File: config.mk
export PLATFORM = asap7
export DESIGN_NAME = alu_exec_unit
export DESIGN_NICKNAME = d
export VERILOG_FILES = /design/src/rtl/alu_exec_unit.sv
export SDC_FILE = /design/constraint.sdc
export NUM_CORES = 1
export LEC_CHECK = 0
export ABC_AREA = 1
export BUFFER_PORTS_ARGS = -buffer_cell BUFx2_ASAP7_75t_R
export CAP_MARGIN = 10
export CORE_ASPECT_RATIO = 1.4
export CORE_MARGIN = 3
export CORE_UTILIZATION = 50
export CORNER = TC
export DETAILED_ROUTE_END_ITERATION = 8
export GPL_TIMING_DRIVEN = 0
export PLACE_DENSITY = 0.77
export SLEW_MARGIN = 10
export SYNTH_ARGS = -nofsm -noshare
export SYNTH_HDL_FRONTEND = slang
export SYNTH_SLANG_ARGS = --single-unit
File: constraint.sdc
# times in ps, capacitances in fF
create_clock -name clk -period 700 [get_ports clk]
set_input_delay 35 -clock clk [delete_from_list [all_inputs] [get_ports clk]]
set_output_delay 35 -clock clk [all_outputs]
set_load 1 [all_outputs]
File: src/rtl/alu_exec_unit.sv
// Handshaked ALU execute unit: one-cycle logic/arith/compare ops and a bit-serial
// shifter (one bit per cycle) behind a valid/ready request and result interface.
module alu_exec_unit #(
    parameter int unsigned WIDTH = 32
) (
    input  logic             clk,
    input  logic             rst_n,
    input  logic             in_valid,
    output logic             in_ready,
    input  logic [3:0]       alu_ctrl,
    input  logic [WIDTH-1:0] op_a,
    input  logic [WIDTH-1:0] op_b,
    input  logic [4:0]       shamt,
    output logic             out_valid,
    input  logic             out_ready,
    output logic [WIDTH-1:0] result,
    output logic             zero,
    output logic             overflow,
    output logic             illegal
);

    localparam logic [3:0] CtrlAnd  = 4'b0000;
    localparam logic [3:0] CtrlOr   = 4'b0001;
    localparam logic [3:0] CtrlAdd  = 4'b0010;
    localparam logic [3:0] CtrlSub  = 4'b0110;
    localparam logic [3:0] CtrlSll  = 4'b0011;
    localparam logic [3:0] CtrlSrl  = 4'b0100;
    localparam logic [3:0] CtrlSlt  = 4'b0111;
    localparam logic [3:0] CtrlSltu = 4'b1011;

    typedef enum logic [1:0] {StIdle, StShift, StDone} state_e;

    state_e           state_q, state_d;
    logic [WIDTH-1:0] shreg_q, shreg_d;
    logic [4:0]       cnt_q, cnt_d;
    logic             left_q, left_d;
    logic [WIDTH-1:0] result_q, result_d;
    logic             zero_q, zero_d;
    logic             ovf_q, ovf_d;
    logic             ill_q, ill_d;

    logic [WIDTH-1:0] sum, diff, alu_res, shifted;
    logic             alu_ovf, alu_ill, is_shift;

    // Single-cycle datapath, evaluated on the live request inputs.
    always_comb begin
        sum      = op_a + op_b;
        diff     = op_a - op_b;
        alu_res  = '0;
        alu_ovf  = 1'b0;
        alu_ill  = 1'b0;
        is_shift = 1'b0;
        case (alu_ctrl)
            CtrlAnd: alu_res = op_a & op_b;
            CtrlOr:  alu_res = op_a | op_b;
            CtrlAdd: begin
                alu_res = sum;
                alu_ovf = (op_a[WIDTH-1] == op_b[WIDTH-1]) && (sum[WIDTH-1] != op_a[WIDTH-1]);
            end
            CtrlSub: begin
                alu_res = diff;
                alu_ovf = (op_a[WIDTH-1] != op_b[WIDTH-1]) && (diff[WIDTH-1] != op_a[WIDTH-1]);
            end
            CtrlSll, CtrlSrl: begin
                alu_res  = op_b;
                is_shift = 1'b1;
            end
            CtrlSlt:  alu_res = {{(WIDTH-1){1'b0}}, ($signed(op_a) < $signed(op_b))};
            CtrlSltu: alu_res = {{(WIDTH-1){1'b0}}, (op_a < op_b)};
            default:  alu_ill = 1'b1;
        endcase
    end

    assign shifted = left_q ? (shreg_q << 1) : (shreg_q >> 1);

    always_comb begin
        state_d  = state_q;
        shreg_d  = shreg_q;
        cnt_d    = cnt_q;
        left_d   = left_q;
        result_d = result_q;
        zero_d   = zero_q;
        ovf_d    = ovf_q;
        ill_d    = ill_q;
        unique case (state_q)
            StIdle: begin
                if (in_valid) begin
                    if (is_shift && (shamt != 5'd0)) begin
                        shreg_d = op_b;
                        cnt_d   = shamt;
                        left_d  = (alu_ctrl == CtrlSll);
                        state_d = StShift;
                    end else begin
                        result_d = alu_res;
                        zero_d   = (alu_res == '0);
                        ovf_d    = alu_ovf;
                        ill_d    = alu_ill;
                        state_d  = StDone;
                    end
                end
            end
            StShift: begin
                shreg_d = shifted;
                cnt_d   = cnt_q - 5'd1;
                // The edge performing the last shift also publishes the result.
                if (cnt_q == 5'd1) begin
                    result_d = shifted;
                    zero_d   = (shifted == '0);
                    ovf_d    = 1'b0;
                    ill_d    = 1'b0;
                    state_d  = StDone;
                end
            end
            StDone: begin
                if (out_ready) begin
                    state_d = StIdle;
                end
            end
            default: state_d = StIdle;
        endcase
    end

    always_ff @(posedge clk or negedge rst_n) begin
        if (!rst_n) begin
            state_q  <= StIdle;
            shreg_q  <= '0;
            cnt_q    <= '0;
            left_q   <= 1'b0;
            result_q <= '0;
            zero_q   <= 1'b0;
            ovf_q    <= 1'b0;
            ill_q    <= 1'b0;
        end else begin
            state_q  <= state_d;
            shreg_q  <= shreg_d;
            cnt_q    <= cnt_d;
            left_q   <= left_d;
            result_q <= result_d;
            zero_q   <= zero_d;
            ovf_q    <= ovf_d;
            ill_q    <= ill_d;
        end
    end

    assign in_ready  = (state_q == StIdle);
    assign out_valid = (state_q == StDone);
    assign result    = result_q;
    assign zero      = zero_q;
    assign overflow  = ovf_q;
    assign illegal   = ill_q;

endmodule

Word level (Yosys, flattened, before mapping)
Index checks and enable logic that the tools add are counted.
- add/subtract/negate cells: 3
- multipliers: 0
- div/mod/pow operators: 0
- order comparisons: 2
- equal/unequal tests: 19
- shift-type cells: 0
- mux-type cells: 31
- bitwise logic cells: 2
- reduce and logical (&&, ||, !) cells: 15
- operator list (kind ; count):
    $pmux 32 s7 ; 1
    $mux 32 ; 6
    $pmux 32 s2 ; 2
    $logic_not 32->1 ; 2
    $lt 32x32->1 ; 2
    $add 32x32->32 ; 1
    $and 32x32->32 ; 1
    $or 32x32->32 ; 1
    $sub 32x32->32 ; 1
    $eq 4x3->1 const B ; 3
    $mux 1 ; 10
    $mux 5 ; 2
    $pmux 5 s2 ; 1
    $reduce_and 3->1 ; 3
    $eq 4x2->1 const B ; 2
    $mux 2 ; 4
    $pmux 1 s2 ; 4
    $reduce_or 8->1 ; 1
    $ne 2x2->1 const B ; 3
    $pmux 2 s3 ; 1
    $eq 5x1->1 const B ; 1
    $reduce_bool 5->1 ; 1
    $sub 5x1->5 const B ; 1
    $eq 4x1->1 const B ; 1
    other kinds (12) ; 17
- bits in registers: 75
- latch bits: 0
- bits in writable memories: 0
- ROM bits: 0
- input port bits: 77
- output and inout bits: 37
- memories kept: 0

Logic depth before layout (Yosys ltp)
Gate-level depths: netlist (run 1).
- word-level depth: 7
- depth in mapped cells: 19

Worst setup path after synthesis (run 1)
Ideal clock, no wire load.
- kind: input to register
- start: in op_a[1]
- end: reg zero_q, in the netlist zero
- data arrival time: 349.7 ps
- data required time: 676.8 ps
- slack: 327.2 ps
- cell stages on the path: 17
- path buffers: 1
- cells stage by stage: BUFx2 INVx2 FAx1 OAI21x1 AOI21x1 NAND2x1 NAND2x1 AOI21x1 OAI21x1 XOR2x2 NAND2x1 NAND2x1 NOR2x1 NAND3x1 NOR2x1 NAND2x1 AOI21x1
- cells in the longest elaborated chain, start to end: 6
- elaborated cells on any way between the ends: 11
- ends and longest elaborated chain (item ; line ; text):
    start: declaration ; 11 ; input logic [WIDTH-1:0] op_a,
    $sub 32x32->32 (tied with other cells) ; 48 ; diff = op_a - op_b;
    $pmux 32 s7 * ; 53 ; case (alu_ctrl)
    $logic_not 32->1 * ; 95 ; zero_d = (alu_res == '0);
    $mux 1 * ; 88 ; if (is_shift && (shamt != 5'd0)) begin
    $mux 1 * ; 87 ; if (in_valid) begin
    $pmux 1 s2 * ; 85 ; unique case (state_q)
    end signal: assignment ; 139 ; zero_q <= zero_d;
    end: declaration ; 38 ; logic zero_q, zero_d;
Mark *: on every way between the ends. The rest lies on a longest branch, timed or not. The select of a mux whose other input is x is not followed.
A chain may end at the register's enable or synchronous reset.

Final worst setup path (run 1)
Same ends and word-level chain as after synthesis.

==> impl_metrics.toml, run 1 <==
[run_status]
status = "finished clean"

[clock_tree]
cts_sinks = 75
clk_path_buf_depth = 2
cts_tree = "done"
cts-resized-gates = 0
clock-root-buffer = "BUFx8"
clk_pin_slew_ps = 12
cts_max_level = 3
numCtsBuffers = 9
clock_latency_ps = 62

[run]
maxCapViolCount = 0

[critical_path]
timing.rr.start = "state_q[0]"
path_class = "in -> reg"
reg2reg_depth = 10
crit_path_max_fanout = 5
cp-end-kind = "flop"
critPathArrivalTime_ps = 450
path_cells = "BUFx2 -> BUFx2 -> INVx2 -> FAx1 -> OAI21x1 -> AOI21x1 -> NAND2x1 -> NAND2x1 -> AOI21x1 -> AOI21x1 -> OAI21x1 -> NAND2x1 -> NOR2x1 -> NAND2x1 -> NOR2x1 -> NAND2x1 -> NOR2x1 -> NAND2x1 -> AOI21x1"
startpoint_type = "primary input"
slowest_stage = "AOI21x1"
required_ps = 750
rr_endpoint = "illegal"
slowest_delay_ps = 37
regToRegSetupSlack_ps = 318
cpMostUsedCell = "NAND2x1"

[placement]
dpl_worst_slack_ps = 241
detailed_place_hpwl_um = 4140
numPortBuffers = 95
dpl_cell_area_um2 = 182
gp_congestion = 0.683

[power]
peakVddDrop_v = 0.00381
p_leak_nw = 139
powerDensity_nw_per_um2 = 5210

[synth]
post_synth_and_or_nand_nor_area_fraction_pct = 33.4
synth-seq-cells = 75
synth_compound_area_share_pct = 34.6
synthAdderAreaFrac_pct = 0.639
async_flop_share_pct = 100
ys_top_cells_by_area = "DFFASRHQNx1, NOR2x1, NAND2x1"
synth_comb_area_leader = "compound AO/OA/AOI/OAI gates"
ys_types = 44
synth_top_area_share_pct = 17.1
ys_seq_area_share_pct = 17.1
syn-instance-count = 1540
synth_xor_xnor_area_share_pct = 5.12
synth.largest_area_cell = "DFFASRHQNx1"
synthFlopType = "DFFASRHQNx1"
synth.avg_cell_area_um2 = 0.108
synth_area_um2 = 166
synth_warnings = 1

[layout]
layout-drive-gt1-share_pct = 24.5
layout_common_cells = "NOR2x1, INVx1, NAND2x1"
n_antenna_cell = 0
seq_area_um2 = 28.4
multiInputGateArea_um2 = 123
fillers = 1886
areaGrowthSynthToFinish_pct = 11.4
final_cell_area_um2 = 185
layout.nets = 1803
layout_commonest_cell = "NOR2x1"

[min_path]
hold_path_class = "in -> async"

[routing]
drt_iter0_drc = 286
wl_per_cell_um = 2.49
avgViaCountPerCell = 7.39
first_pass_iters = 4
drc = 0
ant_nets = 0
drt_wl_total_um = 4710
vias = 13938

[die]
core-area_um2 = 328
die_area_um2 = 591
die_width_um = 21.4
rows = 79
start_util_pct = 50.7
die_h_um = 27.6
ios = 114

[grt]
grt_pass1_wl_um = 6980
grt_pass1_vias = 12886
grtUsagem4_pct = 1.90
grt_use_m2_pct = 18.1
grt_busiest_layer = "M3"
grtUsageTotal_pct = 9.34
grt_max_degree = 42
grt_overflow_total = 0
grt.m3_usage_pct = 21.6

[timing]
worst_slew_pin_slew_ps = 113
fin_ws_ps = 300
finalCriticalPeriod_ps = 400
rsz0062_at_grt = "false"
fin_crit_sh_pct = 57.2
setup_tns_ps = 0
slew_headroom_pct = 64.6
hold_viol = 0
slew_viol_final = 0
max_freq_mhz = 2500
finalSetupViolations = 0
clock_skew_ps = 5.38
metal layers:
metal	vias to the layer above	wire, um
M7	-	0
M2	7522	1420
M5	0	230
M6	0	0
M4	118	530
M3	967	2520
M1	5331	-
flip-flops by register name, summed over array words and instances (netlist names):
register / cells
result: 32
left_q: 1
illegal: 1
state_q: 2
cnt_q: 5
shreg_q: 32
overflow: 1
zero: 1
synthesized netlist by cell type, types with 5 or more instances:
| cell type | instances |
|---|---|
| AO221x1 | 33 |
| BUFx6f | 6 |
| NAND2x1 | 188 |
| NOR2x2 | 14 |
| AOI21x1 | 139 |
| XOR2x2 | 41 |
| INVx2 | 11 |
| NOR3x1 | 5 |
| AND2x4 | 5 |
| NOR2x1 | 217 |
| OAI21x1 | 130 |
| AND2x2 | 97 |
| MAJx2 | 5 |
| AO32x1 | 6 |
| NAND3x1 | 10 |
| AO21x1 | 167 |
| OR2x2 | 15 |
| DFFASRHQNx1 | 75 |
| AND4x1 | 5 |
| XNOR2x2 | 11 |
| AND5x1 | 5 |
| AND3x1 | 20 |
| OA21x2 | 32 |
| INVx1 | 207 |
| NAND2x2 | 13 |
| BUFx2 | 34 |
| BUFx3 | 14 |
layout make-up:
| type | count | share of cell area (%) |
|---|---|---|
| Multi-Input combinational cell | 1185 | 66.3 |
| Sequential cell | 75 | 15.3 |
| Inverter | 219 | 5.27 |
| Timing Repair Buffer | 99 | 4.10 |
| Buffer | 60 | 2.89 |
| Tap cell | 158 | 2.48 |
| Tie cell | 75 | 1.77 |
| Clock buffer | 10 | 1.59 |
| Clock inverter | 6 | 0.315 |
metrics by stage:
step	util (%)	hold slack (ps)	total power [mW]	instances
floorplan	-	13.8	0.693	1614
global placement	55.2	56.9	0.800	1867
detailed placement	55.3	53.5	0.808	1868
CTS	56.5	3.81	0.963	1887
global route	56.5	4.16	0.997	1887
finish	56.5	2.01	0.965	1887
logic make-up (layout without fill, tap and decap cells):
group	after synthesis	after routing
other	1	75
DFF	75	75
buffers and inverters	279	394
xor gates and xnor gates	53	53
and+or+nand+nor	599	599
adders and majority gates	7	7
AOI/OAI and AO/OA	526	526
report_power, final:
part           internal (mW)  switching, mW
clock                 0.0936         0.0607
sequential             0.192         0.0436
combinational          0.245          0.330
total                  0.531          0.434
critical path, delay by kind of cell:
kind	cells	cell delay, ps
and+or+nand+nor	9	170
AOI/OAI and AO/OA	6	134
buffers and inverters	3	68
adders and majority gates	1	37
how the worst max path moves through the flow:
stage / cells past startpoint / startpoint / end
after floorplan: 17 / op_a[1] / zero
after global placement: 11 / alu_ctrl[1] / illegal
after detailed placement: 11 / alu_ctrl[1] / illegal
after CTS: 19 / op_a[1] / zero
after global routing: 18 / op_b[0] / zero
final: 19 / op_a[1] / zero
timing repair:
item / 4_1_cts / 5_1_grt
setup buffers: 0 / 0
endpoints found under the hold margin: 36 / 0
hold buffers: 3 / 0
Power figures use the tool's default switching activity.
==> run 2, diff against run 1 <==
--- a/config.mk
+++ b/config.mk
@@ -5,7 +5,7 @@
 export SDC_FILE = /design/constraint.sdc
 export NUM_CORES = 1
 export LEC_CHECK = 0
-export ABC_AREA = 1
+export ABC_AREA = 0
 export BUFFER_PORTS_ARGS = -buffer_cell BUFx2_ASAP7_75t_R
 export CAP_MARGIN = 10
 export CORE_ASPECT_RATIO = 1.4
==> constraint.sdc (replaced) <==
# times in ps, capacitances in fF
create_clock -name clk -period 380 [get_ports clk]
set_input_delay 19 -clock clk [delete_from_list [all_inputs] [get_ports clk]]
set_output_delay 19 -clock clk [all_outputs]
set_load 1 [all_outputs]
==> impl_metrics.toml, run 2 <==
[timing]
setup_tns_ps = -51.1
worst_slew_pin_slew_ps = 172
fin_ws_ps = -51.1
clock_skew_ps = 5.51
hold_viol = 0
max_freq_mhz = 2320
rsz0062_at_grt = "true"
slew_viol_final = 0
slew_headroom_pct = 46.1
finalSetupViolations = 1
finalCriticalPeriod_ps = 431
fin_crit_sh_pct = 113

[placement]
dp.cells = 1724
detailed_place_hpwl_um = 4130
numPortBuffers = 79
gp_congestion = 0.667

[die]
die_area_um2 = 577
die_width_um = 21.2
die_h_um = 27.2
ios = 114
rows = 77
start_util_pct = 51.3
core-area_um2 = 314

[layout]
n_antenna_cell = 0
layout.nets = 1701
fin_cells = 1781
areaGrowthSynthToFinish_pct = 13.1
layout-drive-gt1-share_pct = 43.6
layout_commonest_cell = "BUFx2"
layout_common_cells = "BUFx2, AO21x1, AND2x2"

[synth]
ys_top_cells_by_area = "DFFASRHQNx1, AO21x1, AND2x2"
synthFlopType = "DFFASRHQNx1"
ys_seq_area_share_pct = 17.6
synth.avg_cell_area_um2 = 0.114
synth_warnings = 1
async_flop_share_pct = 100
synth_common_cells = "AO21x1, AND2x2, INVx1, BUFx2, OA21x2"
ys_types = 49
synth_top_area_share_pct = 17.6
syn-instance-count = 1416
synth.largest_area_cell = "DFFASRHQNx1"
synth_area_um2 = 161
synth-seq-cells = 75
yosysMostFrequentCell = "AO21x1"

[clock_tree]
clk_path_buf_depth = 2
numCtsBuffers = 9
clock-root-buffer = "BUFx4"
clock_latency_ps = 67
cts_max_level = 3
cts_sinks = 75
cts_tree = "done"
clk_pin_slew_ps = 28

[routing]
drc = 0
wl_per_cell_um = 2.81
drt_wl_total_um = 5000
drt_iter0_drc = 413
first_pass_iters = 5
vias = 14786
avgViaCountPerCell = 8.30
ant_nets = 0

[grt]
grt_pass1_wl_um = 7330
grt_overflow_total = 0
grt_max_degree = 40
grtUsageTotal_pct = 9.93
grt_pass1_vias = 13069

[run_status]
failed_checks = "setup timing"
status = "finished with violations"

[critical_path]
cp-end-kind = "flop"
path_cells = "INVx1 -> AND5x1 -> INVx1 -> AO22x2 -> AOI211x1 -> AND4x1 -> AND5x1 -> AND5x1 -> AND5x1 -> AND4x1 -> AND4x1 -> AO31x2"
critPathArrivalTime_ps = 483
cp_top_family = "simple AND/OR/NAND/NOR gates"
crit_path_max_fanout = 2
slowest_stage = "DFFASRHQNx1"
startpoint_type = "flop"
path_class = "reg -> reg"
slowest_delay_ps = 67
required_ps = 432
cp.buffers_inverters = 2
cpMostUsedCell = "AND5x1"

[run]
maxCapViolCount = 0

[power]
powerDensity_nw_per_um2 = 9420
p_leak_nw = 138
power_mw = 1.72
peakVddDrop_v = 0.00514

[min_path]
hold_path_class = "in -> reg"
==> run 2: cell types whose count changed after synthesis, moves of 41 or more <==
cell,delta
BUFx2,+44
AOI21x1,-95
OA211x2,+41
OAI21x1,-102
OA21x2,+44
NAND2x1,-127
AND2x2,+49
INVx1,-67
NOR2x1,-173
AND3x1,+54
==> run 2: worst min-delay path, delay by kind of cell <==
kind | cells | cell delay [ps]
compound gates | 1 | 20
buf+inv | 2 | 47
==> run 2: path summary, 6_finish.rpt <==
kind,startpoint,depth (start not counted),endpoint,slack (ps)
worst min register to register,result[28],1,result[28],57
worst min-delay path,op_b[17],3,shreg_q[17],2
worst max register to register,cnt_q[0],12,zero,-51
max in group asynchronous,rst_n,5,shreg_q[19],291
min in group asynchronous,rst_n,5,state_q[1],9
worst max-delay path,cnt_q[0],12,zero,-51
==> run 2: through the flow <==
stage / instance area (um2) / hold slack (ps) / util, % / setup slack (ps)
6_report: 182 / 1.60 / 58.0 / -51.1
5_1_grt: 182 / 1.70 / 58.0 / -64.9
4_1_cts: 182 / 1.51 / 57.9 / -49.7
3_5_place_dp: 177 / 41.2 / 56.4 / -115
3_3_place_gp: 177 / 46.8 / 56.3 / -113
2_1_floorplan: 167 / -2.16 / - / -50.5
==> run 2: cells by family after synthesis <==
| kind of cell | count (synthesis) | synth area share [%] |
|---|---|---|
| XOR/XNOR | 58 | 5.77 |
| AND/OR/NAND/NOR | 467 | 26.2 |
| other | 1 | 0.0271 |
| AO/OA/AOI/OAI | 524 | 37.5 |
| adder cells (fa/ha/maj) | 44 | 3.67 |
| buffers and inverters | 247 | 9.15 |
| flip-flops | 75 | 17.6 |
==> run 2: layout make-up <==
| type | instances | area (um2) |
|---|---|---|
| multi-input cells | 1093 | 118 |
| repair buffers | 121 | 9.16 |
| plain buffers | 104 | 10.4 |
| well taps | 154 | 4.49 |
| clock buffers | 9 | 0.919 |
| inverters | 143 | 6.40 |
| clock inverters | 7 | 0.642 |
| flip-flops and latches | 75 | 28.4 |
| tie cells | 75 | 3.28 |
| fillers | 1839 | 132 |
==> run 2: repair_timing <==
action	in CTS	in global routing
setup endpoints to repair	1	5
hold buffers	36	0
hold endpoints to repair	64	0
setup buffers	3	2
cloned	0	0
resized for setup	2	4
pin swaps	4	2
==> run 2: report_power, final <==
| part | internal, mW | switching (mW) | total (mW) |
|---|---|---|---|
| logic | 0.547 | 0.556 | 1.10 |
| clock network | 0.0525 | 0.0949 | 0.147 |
| registers | 0.388 | 0.0772 | 0.466 |
| total | 0.988 | 0.728 | 1.72 |
==> run 2: layer usage <==
layer,wire length [um],global-route usage [%]
M6,4,0
M2,1500,19.6
M4,662,2.72
M7,6,0.127
M3,2560,22.1
M5,266,3.29
==> run 3, diff against run 2 <==
--- a/config.mk
+++ b/config.mk
@@ -8,13 +8,12 @@
 export ABC_AREA = 0
 export BUFFER_PORTS_ARGS = -buffer_cell BUFx2_ASAP7_75t_R
 export CAP_MARGIN = 10
-export CORE_ASPECT_RATIO = 1.4
-export CORE_MARGIN = 3
 export CORE_UTILIZATION = 50
 export CORNER = TC
 export DETAILED_ROUTE_END_ITERATION = 8
 export GPL_TIMING_DRIVEN = 0
 export PLACE_DENSITY = 0.77
+export RECOVER_POWER = 100
 export SLEW_MARGIN = 10
 export SYNTH_ARGS = -nofsm -noshare
 export SYNTH_HDL_FRONTEND = slang
==> impl_metrics.toml, run 3 (synthesis results as in run 2) <==
[run_status]
status = "finished with violations"
failed_checks = "setup timing"

[die]
die_width_um = 20.0
rows = 66
die_area_um2 = 398
core-area_um2 = 319
die_h_um = 20.0
start_util_pct = 50.6
ios = 114

[clock_tree]
clk_pin_slew_ps = 29
cts_max_level = 3
clock-root-buffer = "BUFx4"
clock_latency_ps = 68
cts_tree = "done"
cts_sinks = 75
clk_path_buf_depth = 2
numCtsBuffers = 9

[layout]
n_antenna_cell = 0
fin_cells = 1759
multiInputGateArea_um2 = 118
layout_common_cells = "BUFx2, AO21x1, AND2x2"
layout-drive-gt1-share_pct = 43.6
fillers = 1787
areaGrowthSynthToFinish_pct = 12.8
seq_area_um2 = 28.4
layout_commonest_cell = "BUFx2"
final_cell_area_um2 = 182
layout.nets = 1701

[critical_path]
cp-startpoint = "op_b[0]"
slowest_delay_ps = 46
path_class = "in -> reg"
cp_top_family = "simple AND/OR/NAND/NOR gates"
startpoint_type = "primary input"
timing.rr.start = "cnt_q[0]"
regToRegSetupSlack_ps = -53
rr_endpoint = "zero"
crit_path_max_fanout = 8
slowest_stage = "AND5x1"
cp.buffers_inverters = 2
path_cells = "BUFx2 -> AND2x2 -> FAx1 -> INVx1 -> OA211x2 -> OA211x2 -> OR2x2 -> AOI21x1 -> XNOR2x2 -> AOI221x1 -> AND5x1 -> AND5x1 -> AND4x1 -> AND4x1 -> AO31x2"
cp.depth = 15
reg2reg_depth = 12
critPathArrivalTime_ps = 483
cp-end-kind = "flop"
required_ps = 429
crit_end = "zero"

[routing]
avgViaCountPerCell = 8.42
ant_nets = 0
vias = 14804
drt_iter0_drc = 364
wl_per_cell_um = 2.64
first_pass_iters = 6
drt_wl_total_um = 4650
drc = 0

[placement]
numPortBuffers = 79
gp_congestion = 0.628
dpl_cell_area_um2 = 177
detailed_place_hpwl_um = 3790
dp.cells = 1703

[timing]
slew_headroom_pct = 55.3
finalCriticalPeriod_ps = 434
slew_viol_final = 0
fin_crit_sh_pct = 114
worst_slew_pin_slew_ps = 143
clock_skew_ps = 5.82
max_freq_mhz = 2300
hold_ws_ps = 2.32
hold_viol = 0
finalSetupViolations = 1
fin_ws_ps = -54.2
rsz0062_at_grt = "true"

[run]
maxCapViolCount = 0

[power]
p_leak_nw = 138
powerDensity_nw_per_um2 = 9450
peakVddDrop_v = 0.00342
power_mw = 1.72

[grt]
grt_max_degree = 32
grt_pass1_wl_um = 6960
grt_pass1_vias = 12996
grtUsageTotal_pct = 13.6
grt_overflow_total = 0

[min_path]
hold_path_class = "in -> reg"
-- run 3: changes by cell type in the layout (fill, tap and decap cells not counted), sizes merged --
cell and delta:
INV -2, CKINVDC +2
-- run 3: metrics by stage --
| stage | setup slack [ps] | utilization [%] | TNS (ps) |
|---|---|---|---|
| floorplan | -50.5 | - | -65.9 |
| global placement | -113 | 55.4 | -864 |
| detailed placement | -113 | 55.6 | -911 |
| CTS | -50.3 | 57.2 | -50.3 |
| global route | -61.9 | 57.1 | -61.9 |
| finish | -54.2 | 57.1 | -54.2 |
-- run 3: layer usage --
layer / up-vias / track usage [%] / routed length [um]
M1: 5400 / - / -
M2: 8011 / 32.3 / 1610
M3: 1281 / 28.2 / 2280
M4: 112 / 3.17 / 673
M5: 0 / 2.11 / 96
M6: 0 / 0 / 0
M7: - / 0 / 0
-- run 3: how the worst min path moves through the flow --
stage	from	end	slack, ps	cells after the start
floorplan	rst_n	cnt_q[0]	-2	0
global placement	shamt[1]	cnt_q[1]	47	3
detailed placement	rst_n	result[10]	24	1
CTS	op_b[4]	shreg_q[4]	1	3
global route	op_b[4]	shreg_q[4]	0.3	3
finish	op_b[24]	shreg_q[24]	2	3
-- run 3: worst register-to-register path, stage by stage, from the launching register on --
cell	delay (ps)
DFFASRHQNx1	67
INVx1	17
AND5x1	38
INVx1	12
AO22x2	29
AOI211x1	22
AND4x1	34
AND5x1	37
AND5x1	39
AND5x1	39
AND4x1	30
AND4x1	32
AO31x2	22
-- run 3: power by group --
group | internal, mW | switching (mW) | leakage (nW)
clock | 0.0546 | 0.101 | 1.97
combinational | 0.546 | 0.552 | 123
sequential | 0.388 | 0.0771 | 13.0
-- run 3: timing repair --
action                                 CTS  global route
pin swaps                                5             7
resized for setup                        2             5
setup buffers                            5             1
cloned                                   0             0
setup endpoints to repair                2             5
endpoints found under the hold margin  101             0
hold buffers                            34             0
-- run 3: final cells by class --
type                       instances  area share [%]
buffer                           104            5.71
clock buffer                       9           0.505
clock inverter                     7           0.626
inverter                         143            3.51
multi-input combinational       1093            65.2
sequential                        75            15.6
tap                              132            2.12
tie                               75            1.80
timing repair buffer             121            4.90
